<file path="src/rtl/uart_pkg.sv">
// Shared types and helpers for the parametrised UART receiver.
// Holds the receive FSM state encoding, the parity-mode constants and a constant log2 helper.
package uart_pkg;

    typedef enum logic [2:0] {
        ST_IDLE,
        ST_START,
        ST_DATA,
        ST_PARITY,
        ST_STOP
    } rx_state_t;

    localparam logic PAR_MODE_EVEN = 1'b0;
    localparam logic PAR_MODE_ODD  = 1'b1;

    // Ceiling log2, used to size counters and FIFO pointers at elaboration.
    function automatic int clog2(input int value);
        int r;
        r = 0;
        while ((1 << r) < value) r++;
        return r;
    endfunction

endpackage

</file>
<file path="src/rtl/uart_rx_fifo.sv">
// Synchronous FIFO holding received frames as {parity_err, stop_err, data}.
// Pointers carry one extra MSB so full and empty can be told apart.
module uart_rx_fifo
    import uart_pkg::*;
#(
    parameter int WIDTH = 10,
    parameter int DEPTH = 4
) (
    input  logic             clk,
    input  logic             reset,
    input  logic             push,
    input  logic             pop,
    input  logic [WIDTH-1:0] din,
    output logic [WIDTH-1:0] dout,
    output logic             full,
    output logic             empty
);

    localparam int AW = clog2(DEPTH);

    logic [WIDTH-1:0] mem [DEPTH];
    logic [AW:0]      wr_ptr;
    logic [AW:0]      rd_ptr;
    logic             do_push;
    logic             do_pop;

    assign empty   = (wr_ptr == rd_ptr);
    assign full    = (wr_ptr[AW] != rd_ptr[AW]) && (wr_ptr[AW-1:0] == rd_ptr[AW-1:0]);
    // A pop in the same cycle frees the slot, so a full FIFO still accepts the push.
    assign do_push = push && (!full || pop);
    assign do_pop  = pop && !empty;
    assign dout    = mem[rd_ptr[AW-1:0]];

    always_ff @(posedge clk or posedge reset) begin
        if (reset) begin
            wr_ptr <= '0;
            rd_ptr <= '0;
        end else begin
            if (do_push) wr_ptr <= wr_ptr + 1'b1;
            if (do_pop)  rd_ptr <= rd_ptr + 1'b1;
        end
    end

    always_ff @(posedge clk) begin
        if (do_push) mem[wr_ptr[AW-1:0]] <= din;
    end

endmodule

</file>
<file path="src/rtl/uart_rx_param.sv">
// Parametrised oversampling UART receiver with glitch-start rejection, optional parity,
// 1-2 stop bits and an output FIFO drained through a valid/ready handshake.
module uart_rx_param
    import uart_pkg::*;
#(
    parameter int DATA_BITS  = 8,
    parameter int OVERSAMPLE = 16,
    parameter int PARITY_EN  = 1,
    parameter int PARITY_ODD = 0,
    parameter int STOP_BITS  = 1,
    parameter int FIFO_DEPTH = 4
) (
    input  logic                 baud_clk,
    input  logic                 reset,
    input  logic                 rx_inp,
    output logic [DATA_BITS-1:0] data_out,
    output logic                 data_valid,
    input  logic                 data_ready,
    output logic                 parity_error,
    output logic                 stop_error,
    output logic                 overrun
);

    localparam int CW     = clog2(OVERSAMPLE);
    localparam int BW     = clog2(DATA_BITS + 1);
    localparam int WORD_W = DATA_BITS + 2;

    localparam logic [CW-1:0] HALF_LAST = CW'(OVERSAMPLE / 2 - 1);
    localparam logic [CW-1:0] BIT_LAST  = CW'(OVERSAMPLE - 1);
    localparam logic [BW-1:0] LAST_DATA = BW'(DATA_BITS - 1);
    localparam logic [BW-1:0] LAST_STOP = BW'(STOP_BITS - 1);
    localparam logic          PAR_MODE  = (PARITY_ODD != 0) ? PAR_MODE_ODD : PAR_MODE_EVEN;

    rx_state_t            state, state_n;
    logic                 rx_meta, rxs;
    logic [CW-1:0]        cnt, cnt_n;
    logic [BW-1:0]        bit_cnt, bit_n;
    logic [DATA_BITS-1:0] shift, shift_n;
    logic                 perr, perr_n;
    logic                 serr, serr_n;
    logic                 need_high, need_high_n;
    logic                 push;
    logic                 pop;
    logic                 fifo_full;
    logic                 fifo_empty;
    logic [WORD_W-1:0]    head;

    // Synchroniser presets to the idle-high line level so reset never looks like a start bit.
    always_ff @(posedge baud_clk or posedge reset) begin
        if (reset) begin
            rx_meta <= 1'b1;
            rxs     <= 1'b1;
        end else begin
            rx_meta <= rx_inp;
            rxs     <= rx_meta;
        end
    end

    always_ff @(posedge baud_clk or posedge reset) begin
        if (reset) begin
            state     <= ST_IDLE;
            cnt       <= '0;
            bit_cnt   <= '0;
            shift     <= '0;
            perr      <= 1'b0;
            serr      <= 1'b0;
            need_high <= 1'b0;
        end else begin
            state     <= state_n;
            cnt       <= cnt_n;
            bit_cnt   <= bit_n;
            shift     <= shift_n;
            perr      <= perr_n;
            serr      <= serr_n;
            need_high <= need_high_n;
        end
    end

    // need_high blocks a new start after a frame whose last stop sample was low (line break).
    always_comb begin
        state_n     = state;
        cnt_n       = cnt;
        bit_n       = bit_cnt;
        shift_n     = shift;
        perr_n      = perr;
        serr_n      = serr;
        need_high_n = need_high && !rxs;
        push        = 1'b0;
        case (state)
            ST_IDLE: begin
                if (!rxs && !need_high) begin
                    state_n = ST_START;
                    cnt_n   = '0;
                end
            end
            ST_START: begin
                if (cnt == HALF_LAST) begin
                    cnt_n   = '0;
                    bit_n   = '0;
                    perr_n  = 1'b0;
                    serr_n  = 1'b0;
                    state_n = rxs ? ST_IDLE : ST_DATA;
                end else begin
                    cnt_n = cnt + 1'b1;
                end
            end
            ST_DATA: begin
                if (cnt == BIT_LAST) begin
                    cnt_n   = '0;
                    shift_n = {rxs, shift[DATA_BITS-1:1]};
                    if (bit_cnt == LAST_DATA) begin
                        bit_n   = '0;
                        state_n = (PARITY_EN != 0) ? ST_PARITY : ST_STOP;
                    end else begin
                        bit_n = bit_cnt + 1'b1;
                    end
                end else begin
                    cnt_n = cnt + 1'b1;
                end
            end
            ST_PARITY: begin
                if (cnt == BIT_LAST) begin
                    cnt_n   = '0;
                    perr_n  = (((^shift) ^ rxs) != PAR_MODE);
                    state_n = ST_STOP;
                end else begin
                    cnt_n = cnt + 1'b1;
                end
            end
            ST_STOP: begin
                if (cnt == BIT_LAST) begin
                    cnt_n  = '0;
                    serr_n = serr | !rxs;
                    if (bit_cnt == LAST_STOP) begin
                        bit_n       = '0;
                        push        = 1'b1;
                        need_high_n = !rxs;
                        state_n     = ST_IDLE;
                    end else begin
                        bit_n = bit_cnt + 1'b1;
                    end
                end else begin
                    cnt_n = cnt + 1'b1;
                end
            end
            default: state_n = ST_IDLE;
        endcase
    end

    assign pop     = data_valid && data_ready;
    assign overrun = push && fifo_full && !pop;

    uart_rx_fifo #(
        .WIDTH (WORD_W),
        .DEPTH (FIFO_DEPTH)
    ) u_fifo (
        .clk   (baud_clk),
        .reset (reset),
        .push  (push),
        .pop   (pop),
        .din   ({perr, serr_n, shift}),
        .dout  (head),
        .full  (fifo_full),
        .empty (fifo_empty)
    );

    // Outputs are forced to zero while empty so the unreset storage never leaks out.
    assign data_valid   = !fifo_empty;
    assign data_out     = data_valid ? head[DATA_BITS-1:0] : '0;
    assign stop_error   = data_valid && head[DATA_BITS];
    assign parity_error = data_valid && head[DATA_BITS+1];

endmodule

</file>
<file path="config.mk">
export PLATFORM = ihp-sg13g2
export DESIGN_NAME = uart_rx_param
export DESIGN_NICKNAME = d
export VERILOG_FILES = /design/src/rtl/uart_pkg.sv /design/src/rtl/uart_rx_fifo.sv /design/src/rtl/uart_rx_param.sv
export SDC_FILE = /design/constraint.sdc
export NUM_CORES = 1
export LEC_CHECK = 0
export BUFFER_PORTS_ARGS = -buffer_cell sg13g2_buf_2
export CAP_MARGIN = 20
export CORE_UTILIZATION = 65
export CTS_BUF_LIST = sg13g2_buf_8 sg13g2_buf_16
export CTS_CLUSTER_SIZE = 6
export DETAILED_ROUTE_END_ITERATION = 6
export HOLD_SLACK_MARGIN = 0.1
export PLACE_DENSITY_LB_ADDON = 0.25
export SYNTH_ARGS = -nofsm -noshare
export SYNTH_HDL_FRONTEND = slang
export SYNTH_SLANG_ARGS = --single-unit
</file>
<file path="constraint.sdc">
create_clock -name baud_clk -period 3.2 [get_ports baud_clk]
set_input_delay 0.16 -clock baud_clk [delete_from_list [all_inputs] [get_ports baud_clk]]
set_output_delay 0.16 -clock baud_clk [all_outputs]
set_load 0.01 [all_outputs]
</file>
=== Yosys cells after proc, flatten, opt, wreduce, memory -nomap -nowiden ===
Memory sizes are Yosys's and may differ from the RTL's.
Index checks and enable logic that the tools add are counted.

* Register bits after elaboration: 30
* Latch bits: 0
* Bits in writable memories: 40
* Bits in read-only memories: 0
* Output and inout bits: 12
* Word-level logic and storage cells: 97
* Memories kept: 1

{| class="wikitable"
|+ Memories
! memory !! words !! width !! rd ports !! clocked after Yosys merged registers in !! write ports !! RTL line !! source
|-
| u_fifo.mem || 4 || 10 || 1 || 0 || 1 || uart_rx_fifo.sv:21 || <nowiki>logic [WIDTH-1:0] mem [DEPTH];</nowiki>
|}

* $add $sub $neg: 4
* Multipliers: 0
* Divide/modulo/power cells: 0
* $lt $le $gt $ge: 0
* Eq/ne operators: 17
* Shift operators: 0
* Mux-type cells: 34
* Bitwise logic cells: 2
* Reductions and logical operators: 28

{| class="wikitable"
|+ Operators by type and width
! operator !! number
|-
| 4-bit two-way mux || 8
|-
| 4-bit one-hot mux with 3 select lines || 2
|-
| 3-bit two-way mux || 7
|-
| 3-bit one-hot mux with 5 select lines || 1
|-
| 2-bit inequality test, second input constant || 7
|-
| 1-bit two-way mux || 12
|-
| 1-bit logical AND || 10
|-
| 4-bit by 1-bit adder with 4-bit output, second input constant || 2
|-
| 4-bit by 3-bit == test with 1-bit output, second input constant || 2
|-
| 8-bit two-way mux || 1
|-
| 8-bit parity || 1
|-
| 7-bit AND reduction || 1
|-
| 3-bit by 1-bit adder with 3-bit output, second input constant || 2
|-
| 3-bit by 2-bit == test with 1-bit output, second input constant || 2
|-
| 3-bit nonzero test || 2
|-
| 1-bit logical NOT || 5
|-
| 4-bit == test, second input constant || 1
|-
| 4-bit logical NOT || 1
|-
| 1-bit one-hot mux with 2 select lines || 2
|-
| 2-bit AND reduction || 2
|-
| 4-bit AND reduction || 1
|-
| 3-bit by 1-bit == test with 1-bit output, second input constant || 1
|-
| 3-bit == test || 1
|-
| 3-bit == test, second input constant || 1
|-
| other kinds (10) || 10
|}

=== Logic depth before layout (Yosys ltp) ===
Gate-level depths: netlist of run 1.

* Depth in word-level cells: 7
* Depth in mapped cells: 7
* Depth with buffers taken out: 5

=== Modules after synthesis ===
From an unflattened synthesis of run 1, not the netlist that was laid out.

* Cells, all modules: 293
* Area, all modules: 6370.3 sq um

{| class="wikitable"
|+ Modules (own cells, without submodules)
! module !! times used !! cells an instance !! area an instance (sq um) !! sequential area each (sq um)
|-
| uart_rx_fifo || 1 || 130 || 3763.1 || 2253.5
|-
| uart_rx_param || 1 || 163 || 2607.3 || 1175.7
|}

=== Least setup slack after synthesis of run 1 ===
Ideal clock, no wire load.

* Path type: register -> register
* From: register cnt[3]
* To: memory u_fifo.mem[1][8]
* Arrival: 1.159 ns
* Setup slack: 1.919 ns
* Stages on the path, launching flop included: 8
* Period minus slack after synthesis: 1.281 ns
* Cells stage by stage: dfrbpq_1 -> buf_8 -> and4_2 -> and4_2 -> nand2_2 -> nor3_2 -> buf_8 -> mux2_1

* Word-level cells in the longest chain between the ends: 6

{| class="wikitable"
|+ Ends and longest elaborated chain
! what !! RTL line !! source
|-
| start: declaration || uart_rx_param.sv:36 || <nowiki>logic [CW-1:0] cnt, cnt_n;</nowiki>
|-
| start signal: assignment || uart_rx_param.sv:70 || <nowiki>cnt <= cnt_n;</nowiki>
|-
| 4-bit == test || uart_rx_param.sv:131 || <nowiki>if (cnt == BIT_LAST) begin</nowiki>
|-
| 1-bit two-way mux || uart_rx_param.sv:131 ||
|-
| 1-bit two-way mux || uart_rx_param.sv:89 || <nowiki>case (state)</nowiki>
|-
| 1-bit logical AND || uart_rx_fifo.sv:30 || <nowiki>assign do_push = push && (!full || pop);</nowiki>
|-
| 1-bit two-way mux || uart_rx_fifo.sv:45 || <nowiki>if (do_push) mem[wr_ptr[AW-1:0]] <= din;</nowiki>
|-
| 1-bit two-way mux (not written as such) || uart_rx_fifo.sv:45 ||
|-
| end: declaration || uart_rx_fifo.sv:21 ||
|}

Parallel ways exist; a longest one is shown, timed or not.

=== Worst setup path after layout of run 1 ===
* From: register bit_cnt[0]
* To: memory u_fifo.mem[3][3]

* Word-level cells in the longest chain between the ends: 7

{| class="wikitable"
|+ Ends and longest elaborated chain
! what !! RTL line !! source
|-
| start: declaration || uart_rx_param.sv:37 || <nowiki>logic [BW-1:0] bit_cnt, bit_n;</nowiki>
|-
| start signal: assignment || uart_rx_param.sv:71 || <nowiki>bit_cnt <= bit_n;</nowiki>
|-
| 4-bit logical NOT || uart_rx_param.sv:134 || <nowiki>if (bit_cnt == LAST_STOP) begin</nowiki>
|-
| 1-bit two-way mux || uart_rx_param.sv:134 ||
|-
| 1-bit two-way mux || uart_rx_param.sv:131 ||
|-
| 1-bit two-way mux || uart_rx_param.sv:89 ||
|-
| 1-bit logical AND || uart_rx_fifo.sv:30 ||
|-
| 1-bit two-way mux || uart_rx_fifo.sv:45 ||
|-
| 1-bit two-way mux (not written as such) || uart_rx_fifo.sv:45 ||
|}

No other way between the ends.

==> results of run 1 <==
==> metrics by stage <==
step	power [mW]	setup slack (ns)	hold WS, ns	util
after floorplan	1.76	1.92	0.184	-
after global placement	1.83	1.47	0.186	0.722
after detailed placement	1.85	1.45	0.192	0.722
after CTS	2.91	1.43	0.110	0.812
after global routing	3.01	1.27	0.175	0.814
final	2.92	1.45	0.199	0.814
==> cell usage in the layout, fill, tap and decap left out, types with 2 or more instances in the layout <==
master | Yosys | routed
xnor2_1 | 12 | 12
a21o_1 | 4 | 4
mux2_1 | 48 | 48
or2_1 | 2 | 2
nor2_1 | 12 | 12
tiehi | 1 | 40
inv_1 | 10 | 20
a21oi_1 | 8 | 8
xor2_1 | 6 | 6
nand2b_1 | 7 | 7
a221oi_1 | 2 | 2
buf_16 | 0 | 16
and4_2 | 2 | 2
buf_2 | 1 | 15
mux4_1 | 10 | 10
and2_1 | 15 | 15
nand2_1 | 10 | 10
o21ai_1 | 18 | 18
buf_1 | 7 | 17
dlygate4sd3_1 | 0 | 3
nor2b_1 | 7 | 7
nor3_2 | 4 | 4
dfrbpq_1 | 70 | 70
nand3_1 | 10 | 10
nor3_1 | 4 | 4
nand4_1 | 4 | 4
==> flip-flops by register name (all words and copies together), names as in the netlist <==
name and flops:
state 3, u_fifo.rd_ptr 3, serr 1, rxs 1, rx_meta 1, shift 8, u_fifo.mem 40, bit_cnt 4
cnt 4, need_high 1, perr 1, u_fifo.wr_ptr 3
==> kinds of logic after synthesis <==
group / count (synthesis) / share of synthesized area
multiplexers: 58 / 0.199
AND/OR/NAND/NOR: 84 / 0.128
XOR/XNOR: 18 / 0.0414
buffers and inverters: 23 / 0.0354
other: 1 / 0.00115
flip-flops: 70 / 0.544
AO/OA/AOI/OAI: 33 / 0.0518
==> where the power goes <==
group	internal, mW	total (mW)	switching, mW
logic	0.263	0.498	0.235
registers	1.29	1.36	0.0688
clock network	0.756	1.06	0.303
total	2.31	2.92	0.607
==> metal layers <==
| layer | track usage | vias to the layer above |
|---|---|---|
| Metal1 | - | 1214 |
| Metal2 | 0.241 | 1156 |
| Metal3 | 0.119 | 62 |
| Metal4 | 0 | 0 |
| Metal5 | 0 | - |
==> worst max-delay path, stage by stage (launching register included) <==
cell and delay (ns):
dfrbpq_1 0.23, nor4_2 0.22, and4_2 0.26, nand4_1 0.48, buf_1 0.26, mux2_1 0.17
==> worst paths after layout <==
| kind | startpoint | to | slack (ns) | depth (start not counted) |
|---|---|---|---|---|
| max | bit_cnt[0]$_DFFE_PP0P_ | u_fifo.mem[3][3]$_DFFE_PP_ | 1.45 | 5 |
| min | rx_meta$_DFF_PP1_ | rxs$_DFF_PP1_ | 0.20 | 0 |
| max reg2reg | bit_cnt[0]$_DFFE_PP0P_ | u_fifo.mem[3][3]$_DFFE_PP_ | 1.45 | 5 |
| min reg2reg | rx_meta$_DFF_PP1_ | rxs$_DFF_PP1_ | 0.20 | 0 |
| max in group asynchronous | reset | need_high$_DFF_PP0_ | 2.19 | 5 |
| min in group asynchronous | reset | rx_meta$_DFF_PP1_ | 0.49 | 3 |
==> layout make-up <==
cell class | count | area [µm²]
clock inverter | 10 | 54.4
sequential | 70 | 3430
fill | 303 | 1720
tie | 40 | 290
timing repair buffer | 35 | 308
clock buffer | 17 | 749
inverter | 10 | 54.4
multi-input combinational | 193 | 2650
==> synthesized netlist by cell type, types with 2 or more instances <==
library cell / n / share of area
buf_1: 7 / 0.0081
o21ai_1: 18 / 0.026
inv_1: 10 / 0.0086
nor3_1: 4 / 0.0058
xor2_1: 6 / 0.014
a21oi_1: 8 / 0.012
a221oi_1: 2 / 0.0046
and2_1: 15 / 0.022
nand2_1: 10 / 0.012
or2_1: 2 / 0.0029
buf_8: 4 / 0.015
a21o_1: 4 / 0.0081
and4_2: 2 / 0.0052
nor3_2: 4 / 0.010
mux4_1: 10 / 0.060
nand2b_1: 7 / 0.010
xnor2_1: 12 / 0.028
nor2b_1: 7 / 0.010
mux2_1: 48 / 0.14
nand3_1: 10 / 0.014
dfrbpq_1: 70 / 0.54
nand4_1: 4 / 0.0069
nor2_1: 12 / 0.014
==> repair_timing <==
item,CTS,global route
setup endpoints to repair,0,0
endpoints found under the hold margin,4,1
hold buffers,2,1
==> flow_summary.toml, run 1 <==
[status]
outcome = "finished with violations"
violations = "max-fanout violations"

[floorplanning]
core_area_um2 = 9250
chipHeight_um = 134
pin_count = 16
rows = 25
dieArea_um2 = 17800
die_w_um = 134
tap_cells = 0
start_util = 0.682

[timing]
rsz0062_at_grt = "no"
finalSetupTns_ns = 0
fin_crit_ns = 1.75
post-route-period-util = 0.546
final-setup-viol-count = 0
drv_fanout = 1
tightest_slew_ns = 0.551
finClkSkew_ns = 0.0103
drv_slew = 0
hold_viol = 0
timing.fmax_mhz = 572
max_slew_margin = 0.780

[place]
placed_area_um2 = 6680
dp_cells = 345
io_buffers = 15
routabilityCongestion = 0.468
hpwl_um = 7200

[power_and_ir_drop]
irDropWorstVdd_v = 0.00237
power.density_nw_per_um2 = 387
leakage_nw = 171

[global_route]
grt.overflow.total = 0
antenna_found_initial = 0
grt_pass1_vias = 2465
grt.total_usage = 0.0863
grt_first_pass_wirelength_um = 16600
grt_start_max_net_pins = 17

[route]
topRoutingLayerUsed = "Metal4"
initialDrtViolationCount = 222
drcViolationCount = 0
wl_um = 10400
post_drt_wl_per_cell_um = 27.7
first_pass_iters = 4
wl_metal4_um = 260
wl_metal3_um = 4030
vias = 2432
wl_metal2_um = 6110
ant_nets = 0
vias_per_cell = 6.49

[worst_setup_path]
critPathMaxFanout = 7
worstPathRequired_ns = 3.38
setup.worst_path.end_class = "flip-flop"
startpoint_type = "flip-flop"
arrival_ns = 1.93
path_class = "flip-flop to flip-flop"

[logic_synthesis]
synth_area_um2 = 6310
synth_seq_area_share = 0.544
ys_types = 34
ys_ff_latch = 70
yosys_warnings = 1
synth_flop_cell = "dfrbpq_1"
synth_cells = 287
avgSynthCellArea_um2 = 22.0

[clock_tree]
cts_buffers = 17
cts_setup_buffers = 0
cts_tree = "done"
htree_levels = 4
clkLatencyLatePin_ns = 0.30
cts_resized = 0
path_clk_slew_ns = 0.03
clockRootBuffer = "buf_8"
clk_path_buf_depth = 2
cts_sinks = 70

[layout]
layout-drive-gt1-share = 0.107
area_growth_syn_to_layout_pct = 19.4
num_antenna_cells = 0
finalInstanceArea_um2 = 7530
finalNonFillerCells = 375
nNetsFinal = 371

[hold_path]
worstHoldPathType = "flip-flop to flip-flop"

[run]
max_cap_violations = 0
(Power assumes the default switching activity.)
==> run 2, diff against run 1 <==
--- a/config.mk
+++ b/config.mk
@@ -7,7 +7,7 @@
 export LEC_CHECK = 0
 export BUFFER_PORTS_ARGS = -buffer_cell sg13g2_buf_2
 export CAP_MARGIN = 20
-export CORE_UTILIZATION = 65
+export CORE_UTILIZATION = 54
 export CTS_BUF_LIST = sg13g2_buf_8 sg13g2_buf_16
 export CTS_CLUSTER_SIZE = 6
 export DETAILED_ROUTE_END_ITERATION = 6
==> constraint.sdc (replaced) <==
create_clock -name baud_clk -period 1.45 [get_ports baud_clk]
set_input_delay 0.0725 -clock baud_clk [delete_from_list [all_inputs] [get_ports baud_clk]]
set_output_delay 0.0725 -clock baud_clk [all_outputs]
set_load 0.01 [all_outputs]
==> flow_summary.toml, run 2 (synthesis results as in run 1) <==
[hold_path]
worstHoldPathType = "input pin to async pin"

[timing]
rsz0062_at_grt = "yes"
max_slew_margin = 0.901
tightest_slew_ns = 0.248
fin_ws_ns = 0.0509
finClkSkew_ns = 0.00383
final-setup-viol-count = 0
timing.fmax_mhz = 715
fin_crit_ns = 1.40
whs_ns = 0.152
drv_slew = 0
drv_fanout = 1
hold_viol = 0
post-route-period-util = 0.965

[layout]
largest_reg_flops = 40
nNetsFinal = 387
fillers = 503
mostFrequentLayoutCells = "dfrbpq_1, mux2_1, tiehi, buf_1"
mostFrequentLayoutCell = "dfrbpq_1"
fin_util = 0.674
area_growth_syn_to_layout_pct = 21.7
finalInstanceArea_um2 = 7670
layout-drive-gt1-share = 0.125
num_antenna_cells = 0
finalNonFillerCells = 391

[power_and_ir_drop]
power.density_nw_per_um2 = 845
leakage_nw = 291
irDropWorstVdd_v = 0.00788

[place]
io_buffers = 15
dp_cells = 361
routabilityCongestion = 0.451
hpwl_um = 7070
placed_area_um2 = 6800
dpl_worst_slack_ns = -0.0245

[global_route]
grt.overflow.total = 0
grt_start_max_net_pins = 17
grt_pass1_vias = 2392
grt.total_usage = 0.0723
antenna_found_initial = 0
grt_first_pass_wirelength_um = 15800

[route]
wl_metal2_um = 5430
initialDrtViolationCount = 213
ant_nets = 0
wl_metal4_um = 396
first_pass_iters = 4
vias_per_cell = 5.99
wl_um = 9860
drcViolationCount = 0
wl_metal3_um = 4030
post_drt_wl_per_cell_um = 25.2
vias = 2341

[worst_setup_path]
crit_chain = "nor4_2, and4_2, nand2_2, nor3_2, buf_2, mux2_1"
slowest_delay_ns = 0.26
worstPathRequired_ns = 1.62
startpoint_type = "flip-flop"
reg2reg_from = "bit_cnt[1]$_DFFE_PP0P_"
timing.rr.end = "u_fifo.mem[0][5]$_DFFE_PP_"
critPathMaxFanout = 6
setup.worst_path.end_class = "flip-flop"
critPathSlowestCell = "and4_2"
arrival_ns = 1.57
path_class = "flip-flop to flip-flop"
rr_worst_depth = 6
reg2reg_setup_slack_ns = 0.05

[floorplanning]
tap_cells = 0
dieArea_um2 = 20500
rows = 28
core_area_um2 = 11400
chipHeight_um = 143
pin_count = 16
die_w_um = 143
start_util = 0.554

[status]
violations = "max-fanout violations"
outcome = "finished with violations"

[clock_tree]
clk_path_buf_depth = 2
cts_sinks = 70
htree_levels = 4
clockRootBuffer = "buf_8"
path_clk_slew_ns = 0.03
clkLatencyLatePin_ns = 0.29
cts_tree = "done"
cts_buffers = 17

[run]
max_cap_violations = 0
-- run 2: changes by cell type in the layout (fill, tap and decap cells not counted), sizes merged --
cell / previous run / this run
dlygate4sd3: 3 / 2
buf: 49 / 66
-- run 2: how the worst max path moves through the flow --
stage | cells after the start | end | startpoint
global route | 6 | u_fifo.mem[0][9]$_DFFE_PP_ | bit_cnt[1]$_DFFE_PP0P_
global placement | 5 | u_fifo.mem[3][3]$_DFFE_PP_ | bit_cnt[1]$_DFFE_PP0P_
CTS | 6 | stop_error | u_fifo.wr_ptr[0]$_DFFE_PP0P_
floorplan | 7 | u_fifo.mem[1][8]$_DFFE_PP_ | cnt[3]$_DFFE_PP0P_
detailed placement | 5 | u_fifo.mem[3][4]$_DFFE_PP_ | bit_cnt[1]$_DFFE_PP0P_
finish | 6 | u_fifo.mem[0][5]$_DFFE_PP_ | bit_cnt[1]$_DFFE_PP0P_
-- run 2: final cells by class --
type / count / area, µm² / share of cell area
Tie cell: 40 / 290 / 0.0378
Clock buffer: 17 / 749 / 0.0976
Clock inverter: 10 / 54.4 / 0.00709
Timing Repair Buffer: 51 / 446 / 0.0582
Multi-Input combinational cell: 193 / 2650 / 0.345
Sequential cell: 70 / 3430 / 0.447
Inverter: 10 / 54.4 / 0.00709
-- run 2: critical path: cells and delay by family (launching register included) --
kind / cells / cell delay (ns)
buffers and inverters: 1 / 0.18
flip-flops: 1 / 0.21
multiplexers: 1 / 0.19
AND/OR/NAND/NOR: 4 / 0.69
-- run 2: report_power, final --
group | internal [mW] | total, mW | switching [mW]
sequential | 2.85 | 2.94 | 0.0936
clock | 1.67 | 2.34 | 0.673
combinational | 0.621 | 1.20 | 0.584
-- run 2: metal layers --
| layer | vias to the layer above | GRT usage | part of all wire |
|---|---|---|---|
| Metal5 | - | 0 | 0 |
| Metal3 | 58 | 0.101 | 0.41 |
| Metal4 | 0 | 0 | 0.040 |
| Metal1 | 1247 | - | - |
| Metal2 | 1036 | 0.200 | 0.55 |
-- run 2: metrics by stage --
step | total power [mW] | TNS, ns
finish | 6.49 | 0
global route | 6.72 | -0.0941
CTS | 6.51 | 0
detailed placement | 4.15 | -0.0977
global placement | 4.11 | -0.101
floorplan | 3.89 | 0
-- run 2: timing repair --
item,4_1_cts,5_1_grt
hold endpoints to repair,4,0
pin swaps,0,1
gates resized for setup,2,5
endpoints found under the setup margin,7,34
setup buffers,0,1
hold buffers,2,0
==> run 3, diff against run 2 <==
--- a/config.mk
+++ b/config.mk
@@ -13,6 +13,7 @@
 export DETAILED_ROUTE_END_ITERATION = 6
 export HOLD_SLACK_MARGIN = 0.1
 export PLACE_DENSITY_LB_ADDON = 0.25
+export REMOVE_ABC_BUFFERS = 1
 export SYNTH_ARGS = -nofsm -noshare
 export SYNTH_HDL_FRONTEND = slang
 export SYNTH_SLANG_ARGS = --single-unit
==> flow_summary.toml, run 3 (synthesis results as in run 1) <==
[timing]
finClkSkew_ns = 0.00629
final-setup-viol-count = 0
whs_ns = 0.192
drv_fanout = 1
hold_viol = 0
post-route-period-util = 0.942
max_slew_margin = 0.905
drv_slew = 0
timing.fmax_mhz = 732
tightest_slew_ns = 0.238
fin_crit_ns = 1.37
fin_ws_ns = 0.0843

[clock_tree]
cts_buffers = 17
clockRootBuffer = "buf_8"
clkLatencyLatePin_ns = 0.29
path_clk_slew_ns = 0.03
cts_sinks = 70
htree_levels = 4
cts_tree = "done"
clk_path_buf_depth = 2

[floorplanning]
tap_cells = 0
start_util = 0.554
core_area_um2 = 11400
die_w_um = 143
dieArea_um2 = 20500
chipHeight_um = 143
pin_count = 16
rows = 28

[place]
dpl_worst_slack_ns = 0.0530
routabilityCongestion = 0.452
hpwl_um = 6840
dp_cells = 360
placed_area_um2 = 6800
io_buffers = 15

[route]
vias_per_cell = 5.92
wl_um = 9520
first_pass_iters = 4
drcViolationCount = 0
initialDrtViolationCount = 131
ant_nets = 0
post_drt_wl_per_cell_um = 24.1
vias = 2337

[layout]
num_antenna_cells = 0
largest_reg_flops = 40
finalInstanceArea_um2 = 7710
layout-drive-gt1-share = 0.132
mostFrequentLayoutCells = "dfrbpq_1, mux2_1, tiehi, buf_1, buf_2"
finalNonFillerCells = 395
fillers = 478
area_growth_syn_to_layout_pct = 22.3
mostFrequentLayoutCell = "dfrbpq_1"
nNetsFinal = 391

[worst_setup_path]
critPathMaxFanout = 6
path_class = "flip-flop to flip-flop"
slowest_delay_ns = 0.22
worstPathRequired_ns = 1.61
cp_common_cell = "and4_2"
arrival_ns = 1.53
critPathSlowestCell = "dfrbpq_1"
setup.worst_path.end_class = "flip-flop"
crit_chain = "and4_2, and4_2, nand2_2, nor3_2, buf_2, mux2_1"
startpoint_type = "flip-flop"

[global_route]
grt_pass1_vias = 2397
antenna_found_initial = 0
grt_first_pass_wirelength_um = 15200
grt.overflow.total = 0
grt_start_max_net_pins = 17
grt.total_usage = 0.0680

[power_and_ir_drop]
power.density_nw_per_um2 = 838
cellInternalPower_mw = 5.14
irDropWorstVdd_v = 0.0113
p_switching_mw = 1.32
p_comb_frac = 0.185
power.share.clock = 0.358
leakage_nw = 291
power.share.sequential = 0.457
p_sw_frac = 0.204

[hold_path]
worstHoldPathType = "flip-flop to flip-flop"

[run]
max_cap_violations = 0

[status]
violations = "max-fanout violations"
outcome = "finished with violations"
run 3: final timing paths:
path	from	endpoint	slack, ns	cells after the start
max in group asynchronous	reset	shift[5]$_DFFE_PP0P_	0.69	4
worst min-delay path	rx_meta$_DFF_PP1_	rxs$_DFF_PP1_	0.19	0
worst max-delay path	cnt[1]$_DFFE_PP0P_	u_fifo.mem[1][8]$_DFFE_PP_	0.08	6
worst max register to register	cnt[1]$_DFFE_PP0P_	u_fifo.mem[1][8]$_DFFE_PP_	0.08	6
worst min register to register	rx_meta$_DFF_PP1_	rxs$_DFF_PP1_	0.19	0
min in group asynchronous	reset	cnt[2]$_DFFE_PP0P_	0.45	3
run 3: cell type report:
class                           instances  area (µm²)  share of cell area
Clock buffer                           17         749              0.0972
Multi-Input combinational cell        193        2650               0.344
Timing Repair Buffer                   55         483              0.0626
Tie cell                               40         290              0.0376
Inverter                               10        54.4             0.00706
Clock inverter                         10        54.4             0.00706
Sequential cell                        70        3430               0.445
run 3: what timing repair did:
item                                   in CTS  in global routing
setup buffers                               0                  5
setup endpoints to repair                   0                 38
hold buffers                                3                  0
gates resized for setup                     0                 10
endpoints found under the hold margin       7                  0
run 3: power by group through the flow:
stage	combinational [mW]	sequential (mW)	clock, mW
after CTS	1.18	2.95	2.35
final	1.20	2.95	2.31
after global placement	1.15	2.97	0
after detailed placement	1.17	2.97	0
after floorplan	0.775	3.07	0
after global routing	1.30	2.97	2.42
run 3: routing by layer:
metal,wire [µm],track usage
Metal5,0,0
Metal4,141,0
Metal3,3930,0.103
Metal2,5450,0.177
run 3: through the flow:
stage               utilization  total power, mW  setup TNS, ns
finish                    0.678             6.47              0
floorplan                     -             3.84          -6.40
global placement          0.598             4.11              0
detailed placement        0.598             4.14              0
CTS                       0.673             6.47              0
global route              0.678             6.69        -0.0106
run 3: critical path, delay by kind of cell (launching register included):
kind | cells | cell delay (ns)
DFF | 1 | 0.22
and+or+nand+nor | 4 | 0.69
muxes | 1 | 0.18
buffers and inverters | 1 | 0.14
